--- config.mk ---
export PLATFORM = asap7
export DESIGN_NAME = program_counter_stack
export DESIGN_NICKNAME = d
export VERILOG_FILES = /design/src/rtl/program_counter_stack.sv
export SDC_FILE = /design/constraint.sdc
export NUM_CORES = 1
export LEC_CHECK = 0
export BUFFER_PORTS_ARGS = -buffer_cell BUFx4_ASAP7_75t_R
export CAP_MARGIN = 20
export CORE_AREA = 1 1 9.2 9.4
export CORNER = BC
export DETAILED_ROUTE_END_ITERATION = 8
export DIE_AREA = 0 0 10.2 10.4
export PLACE_DENSITY = 0.77
export SKIP_LAST_GASP = 1
export SLEW_MARGIN = 20
export SYNTH_ARGS = -nofsm -noshare
export SYNTH_HDL_FRONTEND = slang
export SYNTH_SLANG_ARGS = --single-unit
--- constraint.sdc ---
# times in ps, capacitances in fF
create_clock -name clock -period 290 [get_ports clock]
set_clock_uncertainty 5 [all_clocks]
set_input_delay 29 -clock clock [delete_from_list [all_inputs] [get_ports clock]]
set_output_delay 29 -clock clock [all_outputs]
set_load 1 [all_outputs]
--- src/rtl/program_counter_stack.sv ---
// Program counter with an optional hardware return stack, compiled in by `define PC_RETURN_STACK_EN.
// One command per edge, priority reset > stall > ret > call > load > branch > incr > hold.
module program_counter_stack #(
  parameter int               WIDTH        = 16,
  parameter int               DEPTH        = 4,
  parameter logic [WIDTH-1:0] RESET_VECTOR = '0
) (
  input  logic                       clock,
  input  logic                       reset,
  input  logic                       stall,
  input  logic                       load,
  input  logic [WIDTH-1:0]           addr,
  input  logic                       branch,
  input  logic [WIDTH-1:0]           offset,
  input  logic                       incr,
  input  logic                       call,
  input  logic                       ret,
  output logic [WIDTH-1:0]           pc,
  output logic [$clog2(DEPTH+1)-1:0] sp,
  output logic                       stack_full,
  output logic                       stack_empty,
  output logic                       overflow_err,
  output logic                       underflow_err
);
  localparam int SP_W = $clog2(DEPTH+1);

  logic [WIDTH-1:0] r_pc = RESET_VECTOR;
  logic [WIDTH-1:0] w_pc_inc;
  logic [WIDTH-1:0] w_pc_seq;
  logic [WIDTH-1:0] w_pc_nxt;

  assign w_pc_inc = r_pc + WIDTH'(1);
  assign pc       = r_pc;

  // Commands below call/ret; shared by both builds.
  always_comb begin
    w_pc_seq = r_pc;
    if (load)        w_pc_seq = addr;
    else if (branch) w_pc_seq = r_pc + offset;
    else if (incr)   w_pc_seq = w_pc_inc;
  end

`ifdef PC_RETURN_STACK_EN
  localparam int IDX_W = (DEPTH > 1) ? $clog2(DEPTH) : 1;

  logic [WIDTH-1:0] r_stack [DEPTH];
  logic [SP_W-1:0]  r_sp  = '0;
  logic             r_ovf = 1'b0;
  logic             r_unf = 1'b0;
  logic             w_full;
  logic             w_empty;
  logic             w_push;
  logic             w_pop;
  logic             w_ovf_set;
  logic             w_unf_set;
  logic [IDX_W-1:0] w_wr_idx;
  logic [IDX_W-1:0] w_rd_idx;

  assign w_full   = (r_sp == SP_W'(DEPTH));
  assign w_empty  = (r_sp == '0);
  assign w_wr_idx = IDX_W'(r_sp);
  assign w_rd_idx = IDX_W'(r_sp - SP_W'(1));

  always_comb begin
    w_pc_nxt  = w_pc_seq;
    w_push    = 1'b0;
    w_pop     = 1'b0;
    w_ovf_set = 1'b0;
    w_unf_set = 1'b0;
    if (ret) begin
      w_pc_nxt = r_pc;
      if (w_empty) begin
        w_unf_set = 1'b1;
      end else begin
        w_pc_nxt = r_stack[w_rd_idx];
        w_pop    = 1'b1;
      end
    end else if (call) begin
      w_pc_nxt = r_pc;
      if (w_full) begin
        w_ovf_set = 1'b1;
      end else begin
        w_pc_nxt = addr;
        w_push   = 1'b1;
      end
    end
  end

  always_ff @(posedge clock) begin
    if (reset) begin
      r_pc  <= RESET_VECTOR;
      r_sp  <= '0;
      r_ovf <= 1'b0;
      r_unf <= 1'b0;
    end else if (!stall) begin
      r_pc <= w_pc_nxt;
      if (w_push)      r_sp <= r_sp + SP_W'(1);
      else if (w_pop)  r_sp <= r_sp - SP_W'(1);
      if (w_ovf_set)   r_ovf <= 1'b1;
      if (w_unf_set)   r_unf <= 1'b1;
    end
  end

  // Entries above sp are unreachable, so the storage itself is never cleared.
  always_ff @(posedge clock) begin
    if (!reset && !stall && w_push) r_stack[w_wr_idx] <= w_pc_inc;
  end

  assign sp            = r_sp;
  assign stack_full    = w_full;
  assign stack_empty   = w_empty;
  assign overflow_err  = r_ovf;
  assign underflow_err = r_unf;
`else
  logic w_unused_ret;

  assign w_unused_ret = ret;
  assign w_pc_nxt     = call ? addr : w_pc_seq;

  always_ff @(posedge clock) begin
    if (reset)       r_pc <= RESET_VECTOR;
    else if (!stall) r_pc <= w_pc_nxt;
  end

  assign sp            = '0;
  assign stack_full    = 1'b0;
  assign stack_empty   = 1'b1;
  assign overflow_err  = 1'b0;
  assign underflow_err = 1'b0;
`endif

endmodule

After elaboration in Yosys (flattened, before gate mapping)
Cells that the tools add are included.

operators by class
  bitwise logic cells = 1
  muxes and demuxes = 4
  add/sub/neg operators = 2
  reduce and logical (&&, ||, !) cells = 2

operators by type and width
  kind                                            number
  2-to-1 mux 16 bit                               4
  adder 16 x 1 -> 16 bit (second input constant)  1
  adder 16 bit                                    1
  nonzero test 4 bit                              1
  AND reduction 2 bit                             1
  NOT 1 bit                                       1

word-level totals
  output and inout port bits = 23
  logic and storage cells = 10
  register bits = 16

Logic depth before layout (Yosys ltp)
Gate-level depths: netlist (run 1).

  depth after elaboration = 5
  gate-level depth with buffers = 11
  depth with buffers taken out = 11

Worst setup path after synthesis (run 1)
Ideal clock, no wire load.

  path type = input to register
  start = in branch
  end = reg r_pc[12] (netlist: pc[12])
  slack = 19.2 ps
  required time = 274.9 ps
  path buffers = 1
  stages on the path = 11
  setup time = 10.1 ps
  arrival = 255.7 ps
  path through = BUFx6f > AO21x1 > FAx1 > AND2x2 > MAJx2 > AO22x1 > OA211x2 > AO21x2 > AND2x4 > AO221x1 > OA211x2

on the way
  longest elaborated chain between the ends = 3
  elaborated cells on any way between the ends = 5
  classes of those cells = 3 x mux; 2 x reduce/logical

ends and longest elaborated chain
  item                  line  source
  start, declared       13    input logic branch,
  2-to-1 mux 16 bit     39    else if (branch) w_pc_seq = r_pc + offset;
  2-to-1 mux 16 bit     38    if (load) w_pc_seq = addr;
  2-to-1 mux 16 bit     118   assign w_pc_nxt = call ? addr : w_pc_seq;
  end signal, assigned  122   else if (!stall) r_pc <= w_pc_nxt;
  end, declared         27    logic [WIDTH-1:0] r_pc = RESET_VECTOR;

Parallel ways exist; a longest one is shown, timed or not.
A chain may end at the register's enable or synchronous reset.

Worst setup path after layout (run 1)
  start = reg r_pc[0] (netlist: pc[0])
  end = reg r_pc[14] (netlist: pc[14])

on the way
  longest elaborated chain between the ends = 5
  elaborated cells on any way between the ends = 6
  classes of those cells = 2 x add/sub; 4 x mux

ends and longest elaborated chain
  item                    line  source
  adder 16 x 1 -> 16 bit  32    assign w_pc_inc = r_pc + WIDTH'(1);
  2-to-1 mux 16 bit       40    else if (incr) w_pc_seq = w_pc_inc;
  2-to-1 mux 16 bit *     39
  2-to-1 mux 16 bit *     38
  2-to-1 mux 16 bit *     118

Every way passes the cells marked *; elsewhere a longest branch is shown, timed or not. The select of a mux whose other input is x is not followed.

==> run summary, run 1 <==
Vias in the first global route -> 2,574
Final hold violation count -> 0
GPL Wtd Cong -> 0.539
Final setup viols -> 0
CP Cell Sequence -> AO21x1 > FAx1 > AND2x2 > MAJx2 > AO22x1 > OA211x2 > OA22x2 > AO32x1 > XNOR2x1 > OA21x2
Tcrit/Tclk final -> 0.915
Most used DFF post-synth -> DFFHQNx1
P_leak -> 0.0270 uW
Rows -> 30
PD cells -> 8540 mW/mm^2
Ant diodes -> 0
Vias per cell -> 7.11
Crit end category -> flip-flop
Post-synth ARST share -> 0
Area contributors post-synth -> DFFHQNx1, XNOR2x2, AND2x2, OA211x2, AO21x1
Core area -> 66.0 sq um
Die W -> 10.2 um
Clock latency on the worst-skew pair -> 34 ps
Max Transition Viols Final -> 0
Post-synthesis cell type count -> 38
CTS max path bufs -> 2
I/O Buffers -> 54
Flop pwr share -> 0.295
First-pass GRT wire length -> 1130 um
Die Height -> 10.4 um
Pin count of the biggest net entering global routing -> 49
Max stage delay on crit path -> 48 ps
Ys Warns -> 1
Max Freq -> 3.77 GHz
All-Layer GR Usage -> 0.0805
Post-Synthesis Cell Area -> 33.8 sq um
TritonCTS Buffers -> 3
Clock slew at the register clock pins of the worst setup and hold paths -> 23 ps
Root buffer cell -> BUFx2
Post-cts resize count -> 0
Pint -> 222 uW
NetSw -> 118 uW
Mapped Cells -> 293
Sequential share of the synthesized area -> 0.138
DP HPWL -> 544 um
Initial Util -> 0.512
Fin Setup TNS -> 0 ps
Worst-Margin Slew -> 80.2 ps
Worst min path class -> in2reg
Combinational share of power -> 0.548
Iter 0 DRT Violations -> 67
Max cap viols -> 0
I/O pins -> 63
Req. time, crit path -> 314 ps
CTS Hold Bufs -> 0
TritonCTS clock tree -> built
Worst R2R Path Depth -> 10
Area Growth Syn to Fin -> 17.6%
Synth Area per Inst -> 0.115 sq um
Grt total ovfl -> 0
Clk pwr share -> 0.157
Drt pass-1 iters -> 3
Total power -> 340 uW
Clk sinks -> 16
H-tree level count -> 1
Worst VDD drop -> 2.02 mV
Die area -> 106 sq um
FF+latch count, synth -> 16
Final WL -> 699 um
Layout Utilization -> 0.602
WS Path Type -> reg2reg
Drt wl/cell -> 1.79 um
Ratio of cells with drive above 1 in the final layout -> 0.529
Synth top area share -> 0.138
Routed Antenna Nets -> 0
Largest register FFs -> 16
Crit path DAT -> 289 ps
DR vias -> 2,780
Switching share of total power -> 0.347
Crit path time final -> 265 ps
CP max FO -> 3
Status -> completed
Worst slew margin -> 0.749
Hold depth -> 2
Largest area contributor in the netlist -> DFFHQNx1
Nets@finish -> 373
CP max-delay cell -> DFFHQNx1
# Post-CTS Setup Buffers -> 0
Post-route DRC violation count -> 0
CP startpoint kind -> flip-flop
RSZ-0062 raised after global routing -> false
[layout by cell type (no fill, tap or decap), types with 8 or more instances in the layout]
master / n
DFFHQNx1: 16
OR2x2: 8
AO22x1: 10
XNOR2x2: 21
BUFx4: 54
OA21x2: 10
OAI21x1: 12
AND2x2: 31
NAND2x1: 11
AO32x1: 13
OA211x2: 23
INVx1: 14
AO21x1: 26
NOR2x1: 12
[per-stage QoR]
step / worst slack, ps / instance area [sq um] / hold slack (ps) / instances
2_1_floorplan: 19.2 / 34.1 / 37.4 / 298
3_3_place_gp: 11.7 / 39.5 / 40.7 / 387
3_5_place_dp: 10.5 / 39.5 / 40.5 / 387
4_1_cts: 24.8 / 39.8 / 3.01 / 391
5_1_grt: 18.3 / 39.8 / 2.69 / 391
6_report: 24.7 / 39.8 / 3.74 / 391
[logic make-up after synthesis]
group	Yosys count	synth area share
AO/OA/AOI/OAI	111	0.378
XOR/XNOR	29	0.140
adder cells (fa/ha/maj)	8	0.0332
buffers and inverters	47	0.0922
flip-flops	16	0.138
other	2	0.00259
AND/OR/NAND/NOR	80	0.215
[critical path: cells and delay by family (launching register included)]
| family | cells | cell delay (ps) |
|---|---|---|
| AOI/OAI and AO/OA | 6 | 138 |
| xor gates and xnor gates | 1 | 10 |
| adders and majority gates | 2 | 38 |
| DFF | 1 | 48 |
| and+or+nand+nor | 1 | 20 |
[path summary, 6_finish.rpt]
kind,from,to,slack (ps)
worst max-delay path,pc[0],pc[14],25
worst min-delay path,reset,pc[2],4
worst max register to register,pc[0],pc[14],25
worst min register to register,pc[3],pc[3],42
[area by class of cell]
type / count / area (sq um)
fill: 396 / 26.3
tap: 60 / 1.75
timing repair buffer: 58 / 5.92
tie: 7 / 0.306
multi-input combinational: 228 / 26.0
inverter: 18 / 0.846
clock buffer: 4 / 0.335
sequential: 16 / 4.67
[cells in the mapped netlist (2+ instances only)]
library cell	instances
XNOR2x2	21
NOR2x1	12
AO221x1	2
XNOR2x1	7
AND3x1	5
INVx1	14
DFFHQNx1	16
OR2x2	8
OA22x2	2
AO32x1	13
AND2x4	3
OA211x2	23
BUFx3	3
MAJx2	7
AOI21x1	3
AND2x2	31
OAI21x1	12
NAND2x1	11
OR3x1	6
AOI211x1	6
AO21x1	26
INVx2	4
BUFx2	24
AND4x1	2
OA21x2	10
AO22x1	10
[layer usage]
layer  wire, um  vias to the layer above  track usage
M1            -                     1096            -
M2          257                     1507        0.180
M3          339                      144        0.160
M4           72                       33       0.0271
M5           29                        0       0.0239
M6            0                        0            0
M7            0                        -            0
[power by group through the flow]
stage                     logic (uW)  clock network [uW]  registers [uW]
final                            186                53.4             100
after global routing             194                56.3             101
after CTS                        187                54.0             100
after detailed placement         186                   0             103
after global placement           185                   0             103
after floorplan                  150                   0             102
Power figures use the tool's default switching activity.
==> inputs of run 2 (changes only) <==
- CTS_BUF_LIST: unset -> BUFx2_ASAP7_75t_R
==> run summary, run 2 (same netlist as run 1, synthesis figures left out) <==
Status -> completed
Ant diodes -> 0
I/O pins -> 63
Max Freq -> 3.77 GHz
Final instance area -> 39.7 sq um
TritonCTS Buffers -> 3
Sequential Area -> 4.67 sq um
Largest register FFs -> 16
R2r setup slk -> 25 ps
Clk pwr share -> 0.142
Max cap viols -> 0
Pre-CTS WS -> 10.5 ps
Worst-Margin Slew -> 79.5 ps
Crit path DAT -> 289 ps
Nets@finish -> 373
Ratio of cells with drive above 1 in the final layout -> 0.529
Max Transition Viols Final -> 0
# Post-CTS Setup Buffers -> 0
Clk sinks -> 16
Vias per cell -> 7.09
Final setup viols -> 0
PD cells -> 8400 mW/mm^2
Die Height -> 10.4 um
Layout Utilization -> 0.602
Vias in the first global route -> 2,574
Drt wl/cell -> 1.79 um
All-Layer GR Usage -> 0.0805
Setup ws final -> 24.6 ps
Commonest non-fill, non-tap cells in the layout -> BUFx4, AND2x2, AO21x1, OA211x2, XNOR2x2
Final WL -> 700 um
Worst slew margin -> 0.752
RSZ-0062 raised after global routing -> false
Root buffer cell -> BUFx2
Pin count of the biggest net entering global routing -> 49
Inst Count DP -> 387
NetSw -> 119 uW
Core area -> 66.0 sq um
Placed Area -> 39.5 sq um
Post-route DRC violation count -> 0
WS Path Type -> reg2reg
P_leak -> 0.0270 uW
Non-filler cells in the finished layout -> 391
Die W -> 10.2 um
Clock latency on the worst-skew pair -> 35 ps
Switching share of total power -> 0.356
CTS max path bufs -> 2
Multi-input gate area -> 26.0 sq um
Worst VDD drop -> 1.97 mV
Post-cts resize count -> 0
GPL Wtd Cong -> 0.539
DR vias -> 2,774
Drt pass-1 iters -> 2
Worst R2R Start -> pc[0]
Commonest non-fill, non-tap cell in the layout -> BUFx4
Routed Antenna Nets -> 0
TritonCTS clock tree -> built
Crit path time final -> 265 ps
CP startpoint kind -> flip-flop
Area Growth Syn to Fin -> 17.4%
Grt total ovfl -> 0
CP max FO -> 3
Req. time, crit path -> 314 ps
Pint -> 215 uW
DP HPWL -> 544 um
Clock slew at the register clock pins of the worst setup and hold paths -> 26 ps
Fin Setup TNS -> 0 ps
Fill count -> 394
HP Start -> reset
First-pass GRT wire length -> 1130 um
CTS Hold Bufs -> 0
Crit end category -> flip-flop
Combinational share of power -> 0.558
Setup crit start -> pc[0]
Die area -> 106 sq um
Initial Util -> 0.512
Tcrit/Tclk final -> 0.915
H-tree level count -> 1
Flop pwr share -> 0.300
Rows -> 30
Final hold violation count -> 0
Iter 0 DRT Violations -> 64
I/O Buffers -> 54
Worst min path class -> in2reg
run 2: cell count changes in the layout (fill, tap and decap cells not counted):
| cell | change |
|---|---|
| BUFx4f | -1 |
| INVx2 | +1 |
run 2: metrics by stage:
stage	power (uW)	hold slack, ps
2_1_floorplan	252	37.4
3_3_place_gp	288	40.7
3_5_place_dp	289	40.5
4_1_cts	334	2.95
5_1_grt	344	2.71
6_report	334	3.57
run 2: power groups by stage:
stage	registers (uW)	logic (uW)	clock network, uW
after CTS	100	187	47.5
after global routing	101	194	49.6
final	100	186	47.3
after floorplan	102	150	0
after detailed placement	103	186	0
after global placement	103	185	0
run 2: final timing paths:
kind	endpoint	cells after the start
setup / recovery	pc[14]	10
hold / removal	pc[7]	2
setup reg to reg	pc[14]	10
hold reg to reg	pc[3]	1
run 2: layout make-up:
cell class,count,share of cell area
Clock buffer,3,0.00550
Clock inverter,1,0.00147
Inverter,18,0.0213
Multi-Input combinational cell,228,0.654
Sequential cell,16,0.117
Tap cell,60,0.0440
Tie cell,7,0.00771
Timing Repair Buffer,58,0.149
run 2: critical path: stages, from the launching register on:
cell and delay, ps:
DFFHQNx1 48, AO21x1 22, FAx1 19, AND2x2 20, MAJx2 18, AO22x1 24
OA211x2 26, OA22x2 23, AO32x1 27, XNOR2x1 10, OA21x2 17
run 2: layer usage:
metal,global-route usage,part of all wire,routed length (um)
M2,0.180,0.37,259
M5,0.0239,0.041,29
M3,0.160,0.48,338
M4,0.0271,0.10,73
M6,0,0,0
M7,0,0,0
==> inputs of run 3 (changes only) <==
- ABC_AREA: unset -> 1
- CORE_AREA: 1 1 9.2 9.4 -> 1 1 9.3 9.5
- DIE_AREA: 0 0 10.2 10.4 -> 0 0 10.3 10.5
- PLACE_DENSITY: 0.77 -> 0.78
- clock period: 290 -> 230 ps (I/O delays scaled with it)
==> run summary, run 3 <==
Post-route DRC violation count -> 0
Worst slew margin -> 0.772
Commonest non-fill, non-tap cells in the layout -> INVx1, BUFx4, NAND2x1, AOI21x1, OAI21x1
Rows -> 31
Sequential Area -> 4.67 sq um
Status -> completed
Synth top area share -> 0.139
Ratio of cells with drive above 1 in the final layout -> 0.363
I/O Buffers -> 54
Count leader, synth -> INVx1
Max Freq -> 4.62 GHz
Area Growth Syn to Fin -> 22.6%
Die Height -> 10.5 um
Fill count -> 421
CTS Hold Bufs -> 0
Worst min path class -> in2reg
DP HPWL -> 568 um
Max Transition Viols Final -> 0
Final WL -> 652 um
GPL Wtd Cong -> 0.560
First-pass GRT wire length -> 1110 um
Final setup viols -> 0
Multi-input gate area -> 24.7 sq um
Routed Antenna Nets -> 0
Commonest non-fill, non-tap cell in the layout -> INVx1
Crit end category -> flip-flop
Vias per cell -> 5.84
Post-synth top cells -> INVx1, NAND2x1, AOI21x1
Die W -> 10.3 um
Worst-Margin Slew -> 73.0 ps
# Post-CTS Setup Buffers -> 0
H-tree level count -> 1
Non-filler cells in the finished layout -> 439
Area contributors post-synth -> DFFHQNx1, AOI21x1, OAI21x1, NAND2x1, XOR2x2
Core area -> 69.2 sq um
Tcrit/Tclk final -> 0.940
TritonCTS Buffers -> 3
Mapped Cells -> 316
Ys Warns -> 1
Drt wl/cell -> 1.49 um
Nets@finish -> 419
Clk sinks -> 16
P_leak -> 0.0268 uW
Synth Area per Inst -> 0.106 sq um
RSZ-0062 raised after global routing -> false
Clock slew at the register clock pins of the worst setup and hold paths -> 26 ps
CP startpoint kind -> flip-flop
Inst Count DP -> 435
Final hold violation count -> 0
Post-synth ARST share -> 0
Largest area contributor in the netlist -> DFFHQNx1
Crit path DAT -> 236 ps
Vias in the first global route -> 2,659
Grt total ovfl -> 0
Max cap viols -> 0
I/O pins -> 63
Fin Setup TNS -> 0 ps
Pin count of the biggest net entering global routing -> 27
Drt pass-1 iters -> 3
Die area -> 108 sq um
Largest register FFs -> 16
FF+latch count, synth -> 16
Crit path time final -> 216 ps
Post-synthesis cell type count -> 28
WS Path Type -> reg2reg
Most used DFF post-synth -> DFFHQNx1
WHS -> 1.50 ps
Ant diodes -> 0
All-Layer GR Usage -> 0.0782
Worst VDD drop -> 2.26 mV
PD cells -> 9850 mW/mm^2
DR vias -> 2,562
Sequential share of the synthesized area -> 0.139
Initial Util -> 0.486
Clock latency on the worst-skew pair -> 34 ps
Post-Synthesis Cell Area -> 33.6 sq um
Iter 0 DRT Violations -> 22
CP max FO -> 3
Root buffer cell -> BUFx2
CTS max path bufs -> 2
TritonCTS clock tree -> built
Post-cts resize count -> 0
Req. time, crit path -> 250 ps
## run 3: area by class of cell
| class | instances | share of cell area |
|---|---|---|
| clock inverter | 1 | 0.00141 |
| timing repair buffer | 68 | 0.165 |
| clock buffer | 3 | 0.00531 |
| sequential | 16 | 0.113 |
| tie | 7 | 0.00743 |
| inverter | 60 | 0.0654 |
| multi-input combinational | 222 | 0.599 |
| tap | 62 | 0.0439 |
## run 3: path summary, 6_finish.rpt
check | cells past startpoint | endpoint | from | slack, ps
setup / recovery | 11 | pc[13] | pc[6] | 14
hold / removal | 2 | pc[5] | reset | 1
setup reg to reg | 11 | pc[13] | pc[6] | 14
hold reg to reg | 3 | pc[15] | pc[15] | 51
## run 3: kinds of logic after synthesis
| logic type | synth area share |
|---|---|
| adders and majority gates | 0.00607 |
| buffers and inverters | 0.125 |
| xor gates and xnor gates | 0.101 |
| other | 0.00260 |
| and+or+nand+nor | 0.306 |
| AOI/OAI and AO/OA | 0.321 |
| DFF | 0.139 |
## run 3: metal layers
metal | up-vias | GRT usage | wire, um
M2 | 1316 | 0.156 | 234
M3 | 128 | 0.173 | 331
M1 | 1087 | - | -
M7 | - | 0 | 0
M6 | 0 | 0 | 0
M4 | 31 | 0.0242 | 60
M5 | 0 | 0.0230 | 26
## run 3: report_power, final
group	internal (uW)	total [uW]	leakage, uW	switching [uW]
logic	108	225	0.0240	117
registers	114	120	0.00258	6.36
clock network	19.3	60.4	0.000163	41.1
## run 3: critical path, cell delays in order, from the launching register on
cell and delay [ps]:
DFFHQNx1 46, INVx1 18, XOR2x2 32, NOR2x1 14
INVx1 12, NOR2x1 14, NAND2x2 10, NOR2x1 9
NOR2x1 12, AND2x2 17, OAI21x1 7, AOI21x1 9
## run 3: metrics by stage
| step | utilization | setup WS (ps) | power (uW) | instance area [sq um] |
|---|---|---|---|---|
| after floorplan | - | 1.74 | 296 | 33.9 |
| after global placement | 0.592 | -3.19 | 349 | 40.9 |
| after detailed placement | 0.592 | -5.65 | 350 | 40.9 |
| after CTS | 0.596 | 14.1 | 408 | 41.2 |
| after global routing | 0.596 | 8.16 | 420 | 41.2 |
| final | 0.596 | 13.7 | 406 | 41.2 |
